==> src/rtl/fcvt_pkg.sv <==
`default_nettype none
// ============================================================================
// Module      : fcvt_pkg
// Description : Shared encodings, constants and helpers for fp_int_converter.
// Revision    : 1.0 - initial release
// ============================================================================
package fcvt_pkg;

    localparam logic [1:0] OP_W_S  = 2'b00;
    localparam logic [1:0] OP_WU_S = 2'b01;
    localparam logic [1:0] OP_S_W  = 2'b10;
    localparam logic [1:0] OP_S_WU = 2'b11;

    localparam logic [7:0] BIAS        = 8'd127;
    localparam logic [7:0] INT_EXP_TOP = 8'd158;
    localparam int         FRAC_W      = 23;
    // Exponent at which the 24-bit significand already sits at the integer LSB.
    localparam logic [7:0] SHIFT_PIVOT = BIAS + 8'(FRAC_W);

    typedef enum logic [1:0] {
        ST_IDLE  = 2'd0,
        ST_SHIFT = 2'd1,
        ST_PACK  = 2'd2
    } state_e;

    function automatic logic [4:0] lzc32(input logic [31:0] v);
        logic [4:0] n;
        logic       found;
        n     = '0;
        found = 1'b0;
        for (int i = 31; i >= 0; i--) begin
            if (!found) begin
                if (v[i]) found = 1'b1;
                else      n     = n + 5'd1;
            end
        end
        return n;
    endfunction

endpackage
`default_nettype wire

==> src/rtl/fp_int_converter.sv <==
`default_nettype none
// ============================================================================
// Module      : fp_int_converter
// Description : Multi-cycle RV32 FCVT.{W,WU}.S / FCVT.S.{W,WU} converter using
//               a single 1-bit-per-cycle working shift register.
// Revision    : 1.0 - initial release
// ============================================================================
module fp_int_converter
    import fcvt_pkg::*;
(
    input  logic        clk,
    input  logic        reset,
    input  logic        start,
    input  logic [1:0]  op,
    input  logic [31:0] operand,
    output logic        busy,
    output logic        done,
    output logic [31:0] result,
    output logic        invalid
);

    state_e      state_q, state_d;
    logic [4:0]  cnt_q, cnt_d;
    logic [31:0] work_q, work_d;
    logic        left_q, left_d;
    logic        neg_q, neg_d;
    logic        bypass_q, bypass_d;
    logic        inv_q, inv_d;
    logic        to_float_q, to_float_d;
    logic        sign_q, sign_d;
    logic [7:0]  exp_q, exp_d;
    logic        busy_q, busy_d;
    logic        done_q, done_d;
    logic [31:0] result_q, result_d;
    logic        invalid_q, invalid_d;

    logic              f_sign;
    logic [7:0]        f_exp;
    logic [FRAC_W-1:0] f_frac;
    logic              f_nan;
    logic              int_neg;
    logic [31:0]       int_mag;
    logic [4:0]        int_lzc;
    logic [7:0]        pivot_diff;

    logic [31:0] ld_work;
    logic [4:0]  ld_cnt;
    logic        ld_left;
    logic        ld_neg;
    logic        ld_bypass;
    logic        ld_inv;
    logic        ld_to_float;
    logic        ld_sign;
    logic [7:0]  ld_exp;

    // Operand decode: special cases preload the final value with a zero count.
    always_comb begin
        f_sign     = operand[31];
        f_exp      = operand[30:23];
        f_frac     = operand[FRAC_W-1:0];
        f_nan      = (f_exp == 8'hFF) && (f_frac != '0);
        int_neg    = (op == OP_S_W) && operand[31];
        int_mag    = int_neg ? (~operand + 32'd1) : operand;
        int_lzc    = lzc32(int_mag);
        pivot_diff = (f_exp > SHIFT_PIVOT) ? (f_exp - SHIFT_PIVOT) : (SHIFT_PIVOT - f_exp);

        ld_work     = {8'd0, 1'b1, f_frac};
        ld_cnt      = pivot_diff[4:0];
        ld_left     = (f_exp > SHIFT_PIVOT);
        ld_neg      = 1'b0;
        ld_bypass   = 1'b0;
        ld_inv      = 1'b0;
        ld_to_float = 1'b0;
        ld_sign     = 1'b0;
        ld_exp      = '0;

        case (op)
            OP_W_S, OP_WU_S: begin
                if (f_nan) begin
                    ld_bypass = 1'b1;
                    ld_cnt    = '0;
                    ld_work   = (op == OP_W_S) ? 32'h7FFF_FFFF : 32'hFFFF_FFFF;
                    ld_inv    = 1'b1;
                end else if (f_exp < BIAS) begin
                    ld_bypass = 1'b1;
                    ld_cnt    = '0;
                    ld_work   = '0;
                end else if (op == OP_W_S) begin
                    if (f_exp >= INT_EXP_TOP) begin
                        ld_bypass = 1'b1;
                        ld_cnt    = '0;
                        ld_work   = f_sign ? 32'h8000_0000 : 32'h7FFF_FFFF;
                        // -2^31 is exactly representable and is not an overflow.
                        ld_inv    = (operand != 32'hCF00_0000);
                    end else begin
                        ld_neg = f_sign;
                    end
                end else if (f_sign) begin
                    ld_bypass = 1'b1;
                    ld_cnt    = '0;
                    ld_work   = '0;
                    ld_inv    = 1'b1;
                end else if (f_exp > INT_EXP_TOP) begin
                    ld_bypass = 1'b1;
                    ld_cnt    = '0;
                    ld_work   = 32'hFFFF_FFFF;
                    ld_inv    = 1'b1;
                end
            end
            default: begin
                ld_to_float = 1'b1;
                ld_left     = 1'b1;
                ld_sign     = int_neg;
                ld_work     = int_mag;
                ld_cnt      = int_lzc;
                ld_exp      = INT_EXP_TOP - {3'd0, int_lzc};
                if (int_mag == '0) begin
                    ld_bypass = 1'b1;
                    ld_cnt    = '0;
                    ld_sign   = 1'b0;
                end
            end
        endcase
    end

    always_comb begin
        state_d    = state_q;
        cnt_d      = cnt_q;
        work_d     = work_q;
        left_d     = left_q;
        neg_d      = neg_q;
        bypass_d   = bypass_q;
        inv_d      = inv_q;
        to_float_d = to_float_q;
        sign_d     = sign_q;
        exp_d      = exp_q;
        done_d     = 1'b0;
        result_d   = result_q;
        invalid_d  = invalid_q;

        case (state_q)
            ST_IDLE: begin
                if (start) begin
                    state_d    = ST_SHIFT;
                    cnt_d      = ld_cnt;
                    work_d     = ld_work;
                    left_d     = ld_left;
                    neg_d      = ld_neg;
                    bypass_d   = ld_bypass;
                    inv_d      = ld_inv;
                    to_float_d = ld_to_float;
                    sign_d     = ld_sign;
                    exp_d      = ld_exp;
                end
            end
            ST_SHIFT: begin
                if (cnt_q == '0) begin
                    state_d = ST_PACK;
                end else begin
                    cnt_d  = cnt_q - 5'd1;
                    work_d = left_q ? (work_q << 1) : (work_q >> 1);
                end
            end
            ST_PACK: begin
                state_d   = ST_IDLE;
                done_d    = 1'b1;
                invalid_d = inv_q;
                if (bypass_q)        result_d = work_q;
                else if (to_float_q) result_d = {sign_q, exp_q, work_q[30 -: FRAC_W]};
                else if (neg_q)      result_d = ~work_q + 32'd1;
                else                 result_d = work_q;
            end
            default: state_d = ST_IDLE;
        endcase

        busy_d = (state_d != ST_IDLE);
    end

    always_ff @(posedge clk) begin
        if (reset) begin
            state_q    <= ST_IDLE;
            cnt_q      <= '0;
            work_q     <= '0;
            left_q     <= 1'b0;
            neg_q      <= 1'b0;
            bypass_q   <= 1'b0;
            inv_q      <= 1'b0;
            to_float_q <= 1'b0;
            sign_q     <= 1'b0;
            exp_q      <= '0;
            busy_q     <= 1'b0;
            done_q     <= 1'b0;
            result_q   <= '0;
            invalid_q  <= 1'b0;
        end else begin
            state_q    <= state_d;
            cnt_q      <= cnt_d;
            work_q     <= work_d;
            left_q     <= left_d;
            neg_q      <= neg_d;
            bypass_q   <= bypass_d;
            inv_q      <= inv_d;
            to_float_q <= to_float_d;
            sign_q     <= sign_d;
            exp_q      <= exp_d;
            busy_q     <= busy_d;
            done_q     <= done_d;
            result_q   <= result_d;
            invalid_q  <= invalid_d;
        end
    end

    assign busy    = busy_q;
    assign done    = done_q;
    assign result  = result_q;
    assign invalid = invalid_q;

endmodule
`default_nettype wire

==> config.mk <==
export PLATFORM = ihp-sg13g2
export DESIGN_NAME = fp_int_converter
export DESIGN_NICKNAME = d
export VERILOG_FILES = /design/src/rtl/fcvt_pkg.sv /design/src/rtl/fp_int_converter.sv
export SDC_FILE = /design/constraint.sdc
export NUM_CORES = 1
export LEC_CHECK = 0
export BUFFER_PORTS_ARGS = -buffer_cell sg13g2_buf_2
export CORE_MARGIN = 24
export CORE_UTILIZATION = 50
export CTS_CLUSTER_SIZE = 4
export DETAILED_ROUTE_END_ITERATION = 7
export PLACE_DENSITY = 0.69
export SLEW_MARGIN = 20
export SYNTH_ARGS = -nofsm -noshare
export SYNTH_HDL_FRONTEND = slang
export SYNTH_SLANG_ARGS = --single-unit
==> constraint.sdc <==
create_clock -name clk -period 3.6 [get_ports clk]
set_clock_uncertainty 0.2 [all_clocks]
set_input_delay 0.36 -clock clk [delete_from_list [all_inputs] [get_ports clk]]
set_output_delay 0.36 -clock clk [all_outputs]
set_load 0.01 [all_outputs]
==> out/summary.md, run 1 <==
The number of global-route vias before repair came out at 9367. STA classifies the critical path startpoint as an input pin. For this block, the initial DRC count from the detailed router was 669.

For the maximum level of the CTS H-tree, the log shows 4. The type of destination of the critical path was a flip-flop. The area of the die is 0.0507 mm², and the initial core utilization is 51.0%. The number of setup violations in the final report is 0, and the clock insertion delay at the later pin of the skew report is 0.30 ns.

The via density per instance works out to 6.35. The relative contribution of combinational cells to total power came out at 22.1%. After synthesis the cells add up to 0.0157 mm². The run gives 0 as the DRC violation count after routing.

After detailed routing, the average wire length per cell comes to 24.3 µm. The run finished, with violations left. The tools report the placement-stage worst setup slack as -0.314 ns. From synthesis to final layout, the design area changed by 18.6%.

The first global-routing pass estimated 58.5 mm of wire. Clock-pin slew was measured on the worst setup and hold paths at 0.03 ns. Walking the worst path, the cells encountered are buf_16 -> nor4_2 -> buf_2 -> nand3_1 -> buf_2 -> o21ai_1 -> nand4_1 -> nor2_2 -> buf_1 -> xnor2_1 -> a221oi_1 -> buf_2 -> a221oi_1 -> o21ai_1 -> xnor2_1 -> a221oi_1 -> buf_2 -> nand3_1 -> a22oi_1 -> and4_1 -> nand2b_2 -> o21ai_1 -> a221oi_1.

For this design the total switching power over the nets is 0.787 mW. The gate count of the mapped netlist came out at 1241. In this run the most critical hold path is launched from start.

The post-detailed-placement half-perimeter wirelength is 30.5 mm, and the buffering stage count on the worst path with inverters included is 6. During tapcell insertion the tool placed 0 well taps. For this run, the register share of the synthesized area comes to 27.2%. Buffers placed on the I/O ports in this run total 71.

By area, the combinational part of the netlist is dominated by simple AND/OR/NAND/NOR gates. The tools report the total power as 3.16 mW. Net switching is 24.9% of the power. The count of warnings emitted by yosys is 1. The flip-flop and latch count after synthesis was 87.

Number of hold-repair buffers added at the cts stage: 0. The worst register-to-register path begins at work_q[2]. The logs give 5 for the detailed-router iteration count before antenna repair and 0 for the overflow left after global routing. Measured against its own limit, the worst slew margin works out to 81.6%. A synthesized cell averages 12.6 µm².

In this run the static leakage power is 828 nW. For this design the ratio of total power to cell area is 170 mW/mm². The netlist uses 41 different library cells.

Internal power comes to 2.37 mW. The hold path endpoint was busy. The worst-case vdd ir drop was 3.43 mV. The post-synthesis xor/xnor area fraction was 4.63%; the vertical die dimension was 225 µm.

The synthesized netlist devotes 29.2% of its cell area to simple gates. Across every metal layer, demand over resource in global routing totals 9.60%. Grouping stages by cell kind, the critical path spends the most delay in simple AND/OR/NAND/NOR gates. In this design, the stage delay of the slowest critical-path cell is 0.22 ns. In this run the horizontal extent of the chip is 225 µm.

The tools report the buffer type at the clock tree root as sg13g2_buf_8. Count of nets after finishing: 1586. The final reports fail on max-fanout violations.

The compound-gate portion of the synthesized area is 27.0%. For the diode insertion count for antenna repair, the log shows 0. TritonCTS built the clock tree.

The worst setup path is of the input pin to flip-flop kind. Setup slack on the worst reg-to-reg path comes out at 0.38 ns. The transition time at the pin with the least slew margin came out at 0.462 ns. The clock period minus worst slack came out at 3.52 ns. The cell with the largest stage delay on the worst path is sg13g2_nor4_2.

The depth of the worst hold-timing path is 3. The initial antenna violation count is 0, and the remaining antenna violation count after routing is 0. Wires add up to 37.7 mm. Of the post-synthesis cell area, the part taken by muxes is 1.06%.

For the worst setup path, the data arrival time is 3.47 ns. The data required time of the worst path was 3.55 ns; the number of hold-slack violations in the final timing report was 0. The tool flagged a number of max-cap violations equal to 0. For this run, the leading register cell type out of synthesis is sg13g2_dfrbpq_1. The register share of total power was 46.6%; the count of final max-slew check failures was 0. The maximum number of pins on one net before global-route repair was 17; the max-fanout violation count was 1.

For this run, the top clock speed supported by timing is 284 MHz. The logs give 1778 for the number of fill cells and 46 for the placement row count. The congestion estimate from routability-driven global placement came to 0.522.

After floorplanning, the core was sized to cover 0.0307 mm². The worst register-to-register path ends at result[31]. In this run, CTS created clock tree buffers numbering 17. No sink is reached through more buffers than the 2 on the longest clock path. The worst path meets setup with 0.0752 ns of slack.

Setup repair after global routing could not meet its margin everywhere. The class of the most critical hold timing path is input pin to flip-flop. The share of layout cells above drive strength 1 was 9.58%; the part of the power in the clock network was 31.2%. The depth of the most critical reg-to-reg path came out at 17. Dividing the final minimum period by the clock period gives 97.9%.

The detailed router placed 9884 vias in this run. The clock sink count was 87. The number of placed I/O pins was 72; the highest net fanout along the worst path was 8.
layout make-up:
type                            count  area (µm²)  area share (%)
Clock buffer                       17         749            4.03
Clock inverter                      9        49.0           0.263
Inverter                           49         267            1.43
Multi-Input combinational cell    947        9770            52.5
Sequential cell                    87        4260            22.9
Tie cell                           87         631            3.40
Timing Repair Buffer              360        2870            15.4
state kept, by name, summed over array words and instances, names as in the netlist:
| name | flops |
|---|---|
| work_q | 32 |
| bypass_q | 1 |
| sign_q | 1 |
| neg_q | 1 |
| state_q | 2 |
| busy | 1 |
| cnt_q | 5 |
| exp_q | 7 |
| result | 32 |
| left_q | 1 |
| to_float_q | 1 |
| inv_q | 1 |
| invalid | 1 |
| done | 1 |
per-layer routing:
layer / global-route usage (%) / share of wire [%] / vias to the layer above / wire [µm]
Metal5: 0 / 0.013 / - / 5
Metal4: 0.198 / 5.1 / 2 / 1930
Metal3: 15.4 / 45 / 358 / 17000
Metal2: 23.6 / 50 / 4509 / 18800
Metal1: - / - / 5015 / -
kinds of logic after synthesis:
kind of cell	count (synthesis)
other	1
flip-flops	87
AND/OR/NAND/NOR	498
XOR/XNOR	50
buffers and inverters	206
multiplexers	9
AO/OA/AOI/OAI	390
power groups by stage:
stage          logic (mW)  clock network, mW  registers, mW
2_1_floorplan       0.519                  0           1.45
3_3_place_gp        0.664                  0           1.48
3_5_place_dp        0.672                  0           1.48
4_1_cts             0.676               1.00           1.47
5_1_grt             0.772               1.04           1.48
6_report            0.698              0.986           1.47
worst min-delay path, delay by kind of cell:
kind                   cells  cell delay [ns]
buffers and inverters      1             0.07
and+or+nand+nor            2             0.10
synthesized netlist by cell type (13+ instances only):
cell type,count,area share [%]
sg13g2_o21ai_1,128,7.4
sg13g2_buf_1,125,5.8
sg13g2_nor2_1,109,5.0
sg13g2_a21oi_1,93,5.4
sg13g2_dfrbpq_1,87,27
sg13g2_nand2_1,87,4.0
sg13g2_a221oi_1,80,7.4
sg13g2_a21o_1,55,4.5
sg13g2_inv_1,49,1.7
sg13g2_nand2b_1,42,2.4
sg13g2_nand3_1,41,2.4
sg13g2_nor3_1,40,2.3
sg13g2_xnor2_1,34,3.1
sg13g2_a22oi_1,33,2.3
sg13g2_and2_1,31,1.8
sg13g2_nor2b_1,26,1.5
sg13g2_nor4_1,21,1.5
sg13g2_or3_1,16,1.3
sg13g2_xor2_1,16,1.5
sg13g2_nand4_1,15,1.0
sg13g2_or2_1,13,0.75
per-stage QoR:
step | hold WS (ns) | TNS (ns) | cells | area (µm²) | util (%)
floorplan | 0.0625 | 0 | 1327 | 16300 | -
global placement | 0.0868 | -1.88 | 1511 | 17500 | 57.0
detailed placement | 0.0974 | -3.22 | 1511 | 17500 | 57.0
CTS | 0.0255 | 0 | 1537 | 18300 | 59.6
global route | 0.0345 | -0.896 | 1556 | 18600 | 60.5
finish | 0.0525 | 0 | 1556 | 18600 | 60.5
worst max path at each step:
stage                     start  endpoint  slack [ns]  cells after the start
floorplan            operand[5]  cnt_q[1]       0.003                     24
global placement    operand[17]  cnt_q[1]       -0.18                     23
detailed placement  operand[17]  cnt_q[1]       -0.31                     22
CTS                 operand[17]  cnt_q[1]       0.005                     22
global route         operand[7]  cnt_q[1]       -0.11                     23
finish               operand[7]  cnt_q[1]        0.08                     23
cell usage in the layout, fill, tap and decap left out, drive strengths merged, types with 12 or more instances in the layout:
cell type / Yosys / final
buf: 157 / 377
xor2: 16 / 16
nand4: 15 / 15
nor2: 109 / 109
nand3: 41 / 41
nand2: 91 / 91
tiehi: 1 / 87
a221oi: 80 / 80
or3: 16 / 16
dfrbpq: 87 / 87
nand2b: 43 / 43
nor4: 24 / 24
or2: 14 / 14
nor2b: 26 / 26
xnor2: 34 / 34
a21o: 55 / 55
o21ai: 128 / 128
and2: 32 / 32
or4: 12 / 12
a21oi: 94 / 94
nor3: 46 / 46
a22oi: 33 / 33
inv: 49 / 58
repair_timing:
| item | in CTS | in global routing |
|---|---|---|
| endpoints found under the hold margin | 0 | 0 |
| resized for setup | 0 | 20 |
| setup buffers | 0 | 19 |
| endpoints found under the setup margin | 0 | 12 |
No activity file was read; power rests on OpenSTA's default activity.
==> run 2: changes to the inputs <==
ABC_AREA = 1   (was default)
PLACE_DENSITY = 0.7   (was 0.69)
==> run 2 against run 1 <==
Net effect:
- the run ends with max-fanout violations, negative setup slack unresolved
- cell count rose by 4.4%
- first-iteration DRC count rose by 3.7%
- sequential power rose by 4%
- area after synthesis fell by 14%
- largest cell class unchanged
- register-to-register slack got worse by 0.12 ns
- hold slack improved by 0.020 ns
- routed wire length fell by 6.9%
- die area fell by 11%
- highest routed layer unchanged
- critical endpoint is now cnt_q[2]
- final area fell by 3.6%
- critical path depth rose by 47
- worst setup slack got worse by 2.6 ns
- core utilization rose by 8.4 points
==> out/summary.md, run 2 <==
Clock edge transition at the registers on the reported setup and hold paths: 0.03 ns (about the same). The run gives 14.7 mm (-13%) as the routed wire length on Metal3. The area share of and/or/nand/nor cells after synthesis is 34.1% (+4.9 points). The top cell type's share of synthesized area works out to 31.7% (+4.6 points).

The buffer type at the clock tree root is sg13g2_buf_8. The clock insertion delay at the later pin of the skew report was 0.30 ns (about the same); the number of placed I/O pins was 72 (unchanged). Count of warnings emitted by yosys: 1 (unchanged). The overall track demand over capacity in global routing is 10.4% (+0.76 points). The critical path depth works out to 70 (+200%). The type of the worst setup path was input pin to flip-flop.

The depth of the most critical reg-to-reg path is 40 (+23), and the area of the die is 0.0449 mm² (-11%). Summed over all instances, the cell type with the most area after synthesis is sg13g2_dfrbpq_1. TritonCTS built the clock tree. The run gives 5 (unchanged) as the detailed-router iteration count before antenna repair.

The flip-flop and latch count after synthesis was 87 (unchanged); the via density per instance was 5.65 (-11%). The area after detailed placement is 0.0161 mm² (-8.3%), and the number of hold-slack violations in the final timing report is 0 (unchanged). Leaving out fill and tap cells, the most frequent cell in the layout is sg13g2_buf_1. The placement-stage worst setup slack is -2.43 ns (-2.11 ns).

The path class of the tightest hold or removal check is input pin to flip-flop. The worst path arrival time is 6.05 ns (+2.58 ns), and the final core utilization is 69.0% (+8.4 points). The count of final max-slew check failures was 0 (unchanged); the sequential cell area fraction in the yosys report was 31.7% (+4.6 points). The buffering stage count on the worst path with inverters included was 20 (+14); the post-route non-filler standard cell count was 1625 (+4.4%). The checks that failed: max-fanout violations, negative setup slack. The transition time at the pin with the least slew margin was 0.652 ns (+0.190 ns); the chip width was 212 µm (-5.9%). The placement row count is 42 (-8.7%). The total clock buffers created by CTS is 17 (unchanged), and the post-detailed-routing wire length is 35.2 mm (-6.9%).

The endpoint identified for the worst register-to-register timing path is result[31]. The maximum count of clock buffers along a single path came out at 2 (unchanged). For the maximum achievable frequency, the log shows 165 MHz (-42%).

Kind of cell with the highest combined delay on the critical path: simple AND/OR/NAND/NOR gates. For the post-detailed-placement half-perimeter wirelength, the log shows 26.8 mm (-12%). The run gives 3.57 ns (+0.02 ns) as the data required time of the worst path. In this run the critical register-to-register path is launched from work_q[1]. The maximum level of the CTS H-tree was 4 (unchanged). The minimum setup slack in the final design is -2.48 ns (-2.55 ns), and the compound-gate portion of the synthesized area is 19.6% (-7.4 points). In this run the worst setup path terminates at cnt_q[2]. The Metal3 usage in global routing came out at 15.4% (about the same).

Setup repair after global routing could not meet its margin everywhere. The flow ran to the end, but the final reports show violations. Most prevalent standard cell on the critical path: sg13g2_nand2_2. The critical path starts at operand[0].

The number of well taps came out at 0 (unchanged). The initial antenna violation count was 0 (unchanged). The run gives 87 (unchanged) as the clock sink count. The tools report the worst-case vdd ir drop as 2.90 mV (-15%).

The wire length of the first global-routing pass was 55.3 mm (-5.4%); the amount of wire on Metal4 after detailed routing was 2.34 mm (+21%). The relative slew slack came out at 74.0% (-7.6 points). The number of global-route vias before repair came out at 8756 (-6.5%). The run gives 0 (unchanged) as the number of hold-repair buffers added at the cts stage. The type of destination of the critical path is a flip-flop. Highest-utilization routing layer at the global route stage: Metal2. The most used flip-flop cell after synthesis is sg13g2_dfrbpq_1. The power density over cell area is 186 mW/mm² (+9.4%), and the final design instance area without fill is 0.0179 mm² (-3.6%). The number of fill cells is 1429 (-20%). The clock period minus worst slack works out to 6.08 ns (+2.55 ns). The tools report the kind of launch point of the worst setup path as an input pin.

The max-fanout violation count is 1 (unchanged). The overflow left after global routing came out at 0 (unchanged). Share of the cycle needed by the critical path after routing: 169% (+71 points). The number of setup violations in the final report is 13 (+13). After synthesis, the most frequently instantiated cells are sg13g2_nand2_1, sg13g2_nand3_1, sg13g2_inv_1.

The run gives 18.1 mm (-4.2%) as the post-route Metal2 wirelength. The tools report the gate count of the mapped netlist as 1147 (-7.6%). The run gives 9189 (-7.0%) as the total number of vias. The placeable core area is 0.0260 mm² (-15%). The number of cells in the design after placement was 1494 (-1.1%); the remaining antenna violation count after routing was 0 (unchanged). The post-synthesis xor/xnor area fraction is 4.22% (-0.41 points), and the post-detailed-route wirelength per cell is 21.6 µm (-11%).

The signed area change from the synthesized netlist to the final layout was 33.5%; the detailed router's first-iteration violation count was 694 (+3.7%). The number of buffers added on ports is 71 (unchanged). The dominant combinational cell family by area after synthesis was simple AND/OR/NAND/NOR gates. The share of layout cells above drive strength 1 was 12.6% (+3.0 points). The most repeated cell in the gate-level netlist after synthesis was sg13g2_nand2_1. The average cell area after synthesis works out to 11.7 µm² (-7.4%). Metal2 routing resource usage after global routing: 26.7% (+3.0 points).

The register-to-register path setup slack was 0.26 ns (-0.12 ns). The vertical die dimension was 212 µm (-5.9%); the maximum number of pins on one net before global-route repair was 17 (unchanged). The count of unique library cells instantiated by Yosys was 30 (-27%); the Metal4 layer usage reported by global route was 0.614% (+0.42 points). The netlist area before placement was 0.0134 mm² (-14%); the mux cell area share after synthesis was 0% (-1.1 points).

The critical path's largest stage delay is 0.19 ns (-0.03 ns). The total leakage power is 584 nW (-30%). After synthesis, the cell types taking the most area are sg13g2_dfrbpq_1, sg13g2_nand2_1, sg13g2_nand3_1. The final weighted congestion of routability-driven global placement came out at 0.532 (+1.9%). The logs give 0 (unchanged) for the count of max-cap constraint violations and 3.33 mW (+5.4%) for the total power.

In the layout the commonest cells are sg13g2_buf_1, sg13g2_nand2_1, sg13g2_nand3_1, sg13g2_inv_1, sg13g2_o21ai_1. The tools report the diode insertion count for antenna repair as 0 (unchanged). The highest net fanout along the worst path is 4 (-4). The logs give 1655 (+4.4%) for the count of nets after finishing and 51.7% (+0.62 points) for the initial core utilization. Cell with the largest stage delay on the worst path: sg13g2_nand4_1. The run gives 0 (unchanged) as the DRC violation count after routing.
run 2: layout make-up:
type	instances	area (µm²)	area share [%]
flip-flops and latches	87	4260	23.8
clock buffers	17	749	4.18
clock inverters	9	49.0	0.273
repair buffers	451	3550	19.8
tie cells	87	631	3.52
inverters	134	753	4.20
multi-input cells	840	7930	44.2
run 2: kinds of logic after synthesis:
family	count (synthesis)
simple gates	534
compound gates	267
buf+inv	219
flops	87
xor+xnor	39
other cells	1
run 2: worst min path at each step:
stage                           from    endpoint  slack [ns]  cells after the start
final                          reset    exp_q[1]        0.07                      2
after global routing           reset    exp_q[6]        0.08                      2
after CTS                      reset    exp_q[1]        0.06                      2
after detailed placement  result[11]  result[11]        0.09                      2
after global placement    result[11]  result[11]        0.09                      2
after floorplan                inv_q     invalid        0.07                      2
run 2: timing repair:
action	CTS	global route
setup buffers	88	53
resized for setup	28	40
endpoints found under the setup margin	14	22
pin swaps	24	41
cloned	0	0
run 2: per-layer routing:
metal | vias to the layer above | part of all wire, %
Metal4 | 8 | 6.7
Metal1 | 4777 | -
Metal5 | - | 0.091
Metal3 | 380 | 42
Metal2 | 4024 | 51
run 2: where the power goes:
part | internal, mW | total (mW) | switching (mW)
Combinational | 0.304 | 0.805 | 0.500
Sequential | 1.45 | 1.53 | 0.0794
Clock | 0.672 | 0.993 | 0.320
run 2: per-stage QoR:
step,TNS [ns],hold slack (ns)
finish,-29.43,0.0730
global route,-37.22,0.0781
CTS,-26.26,0.0600
detailed placement,-28.43,0.0913
global placement,-25.02,0.0915
floorplan,-22.21,0.0661
run 2: worst reg2reg max path: cells and delay by family (launching register included):
kind | cells | stage delay (ns)
buf+inv | 10 | 0.51
xor+xnor | 1 | 0.09
simple gates | 26 | 1.95
compound gates | 3 | 0.30
flops | 1 | 0.18
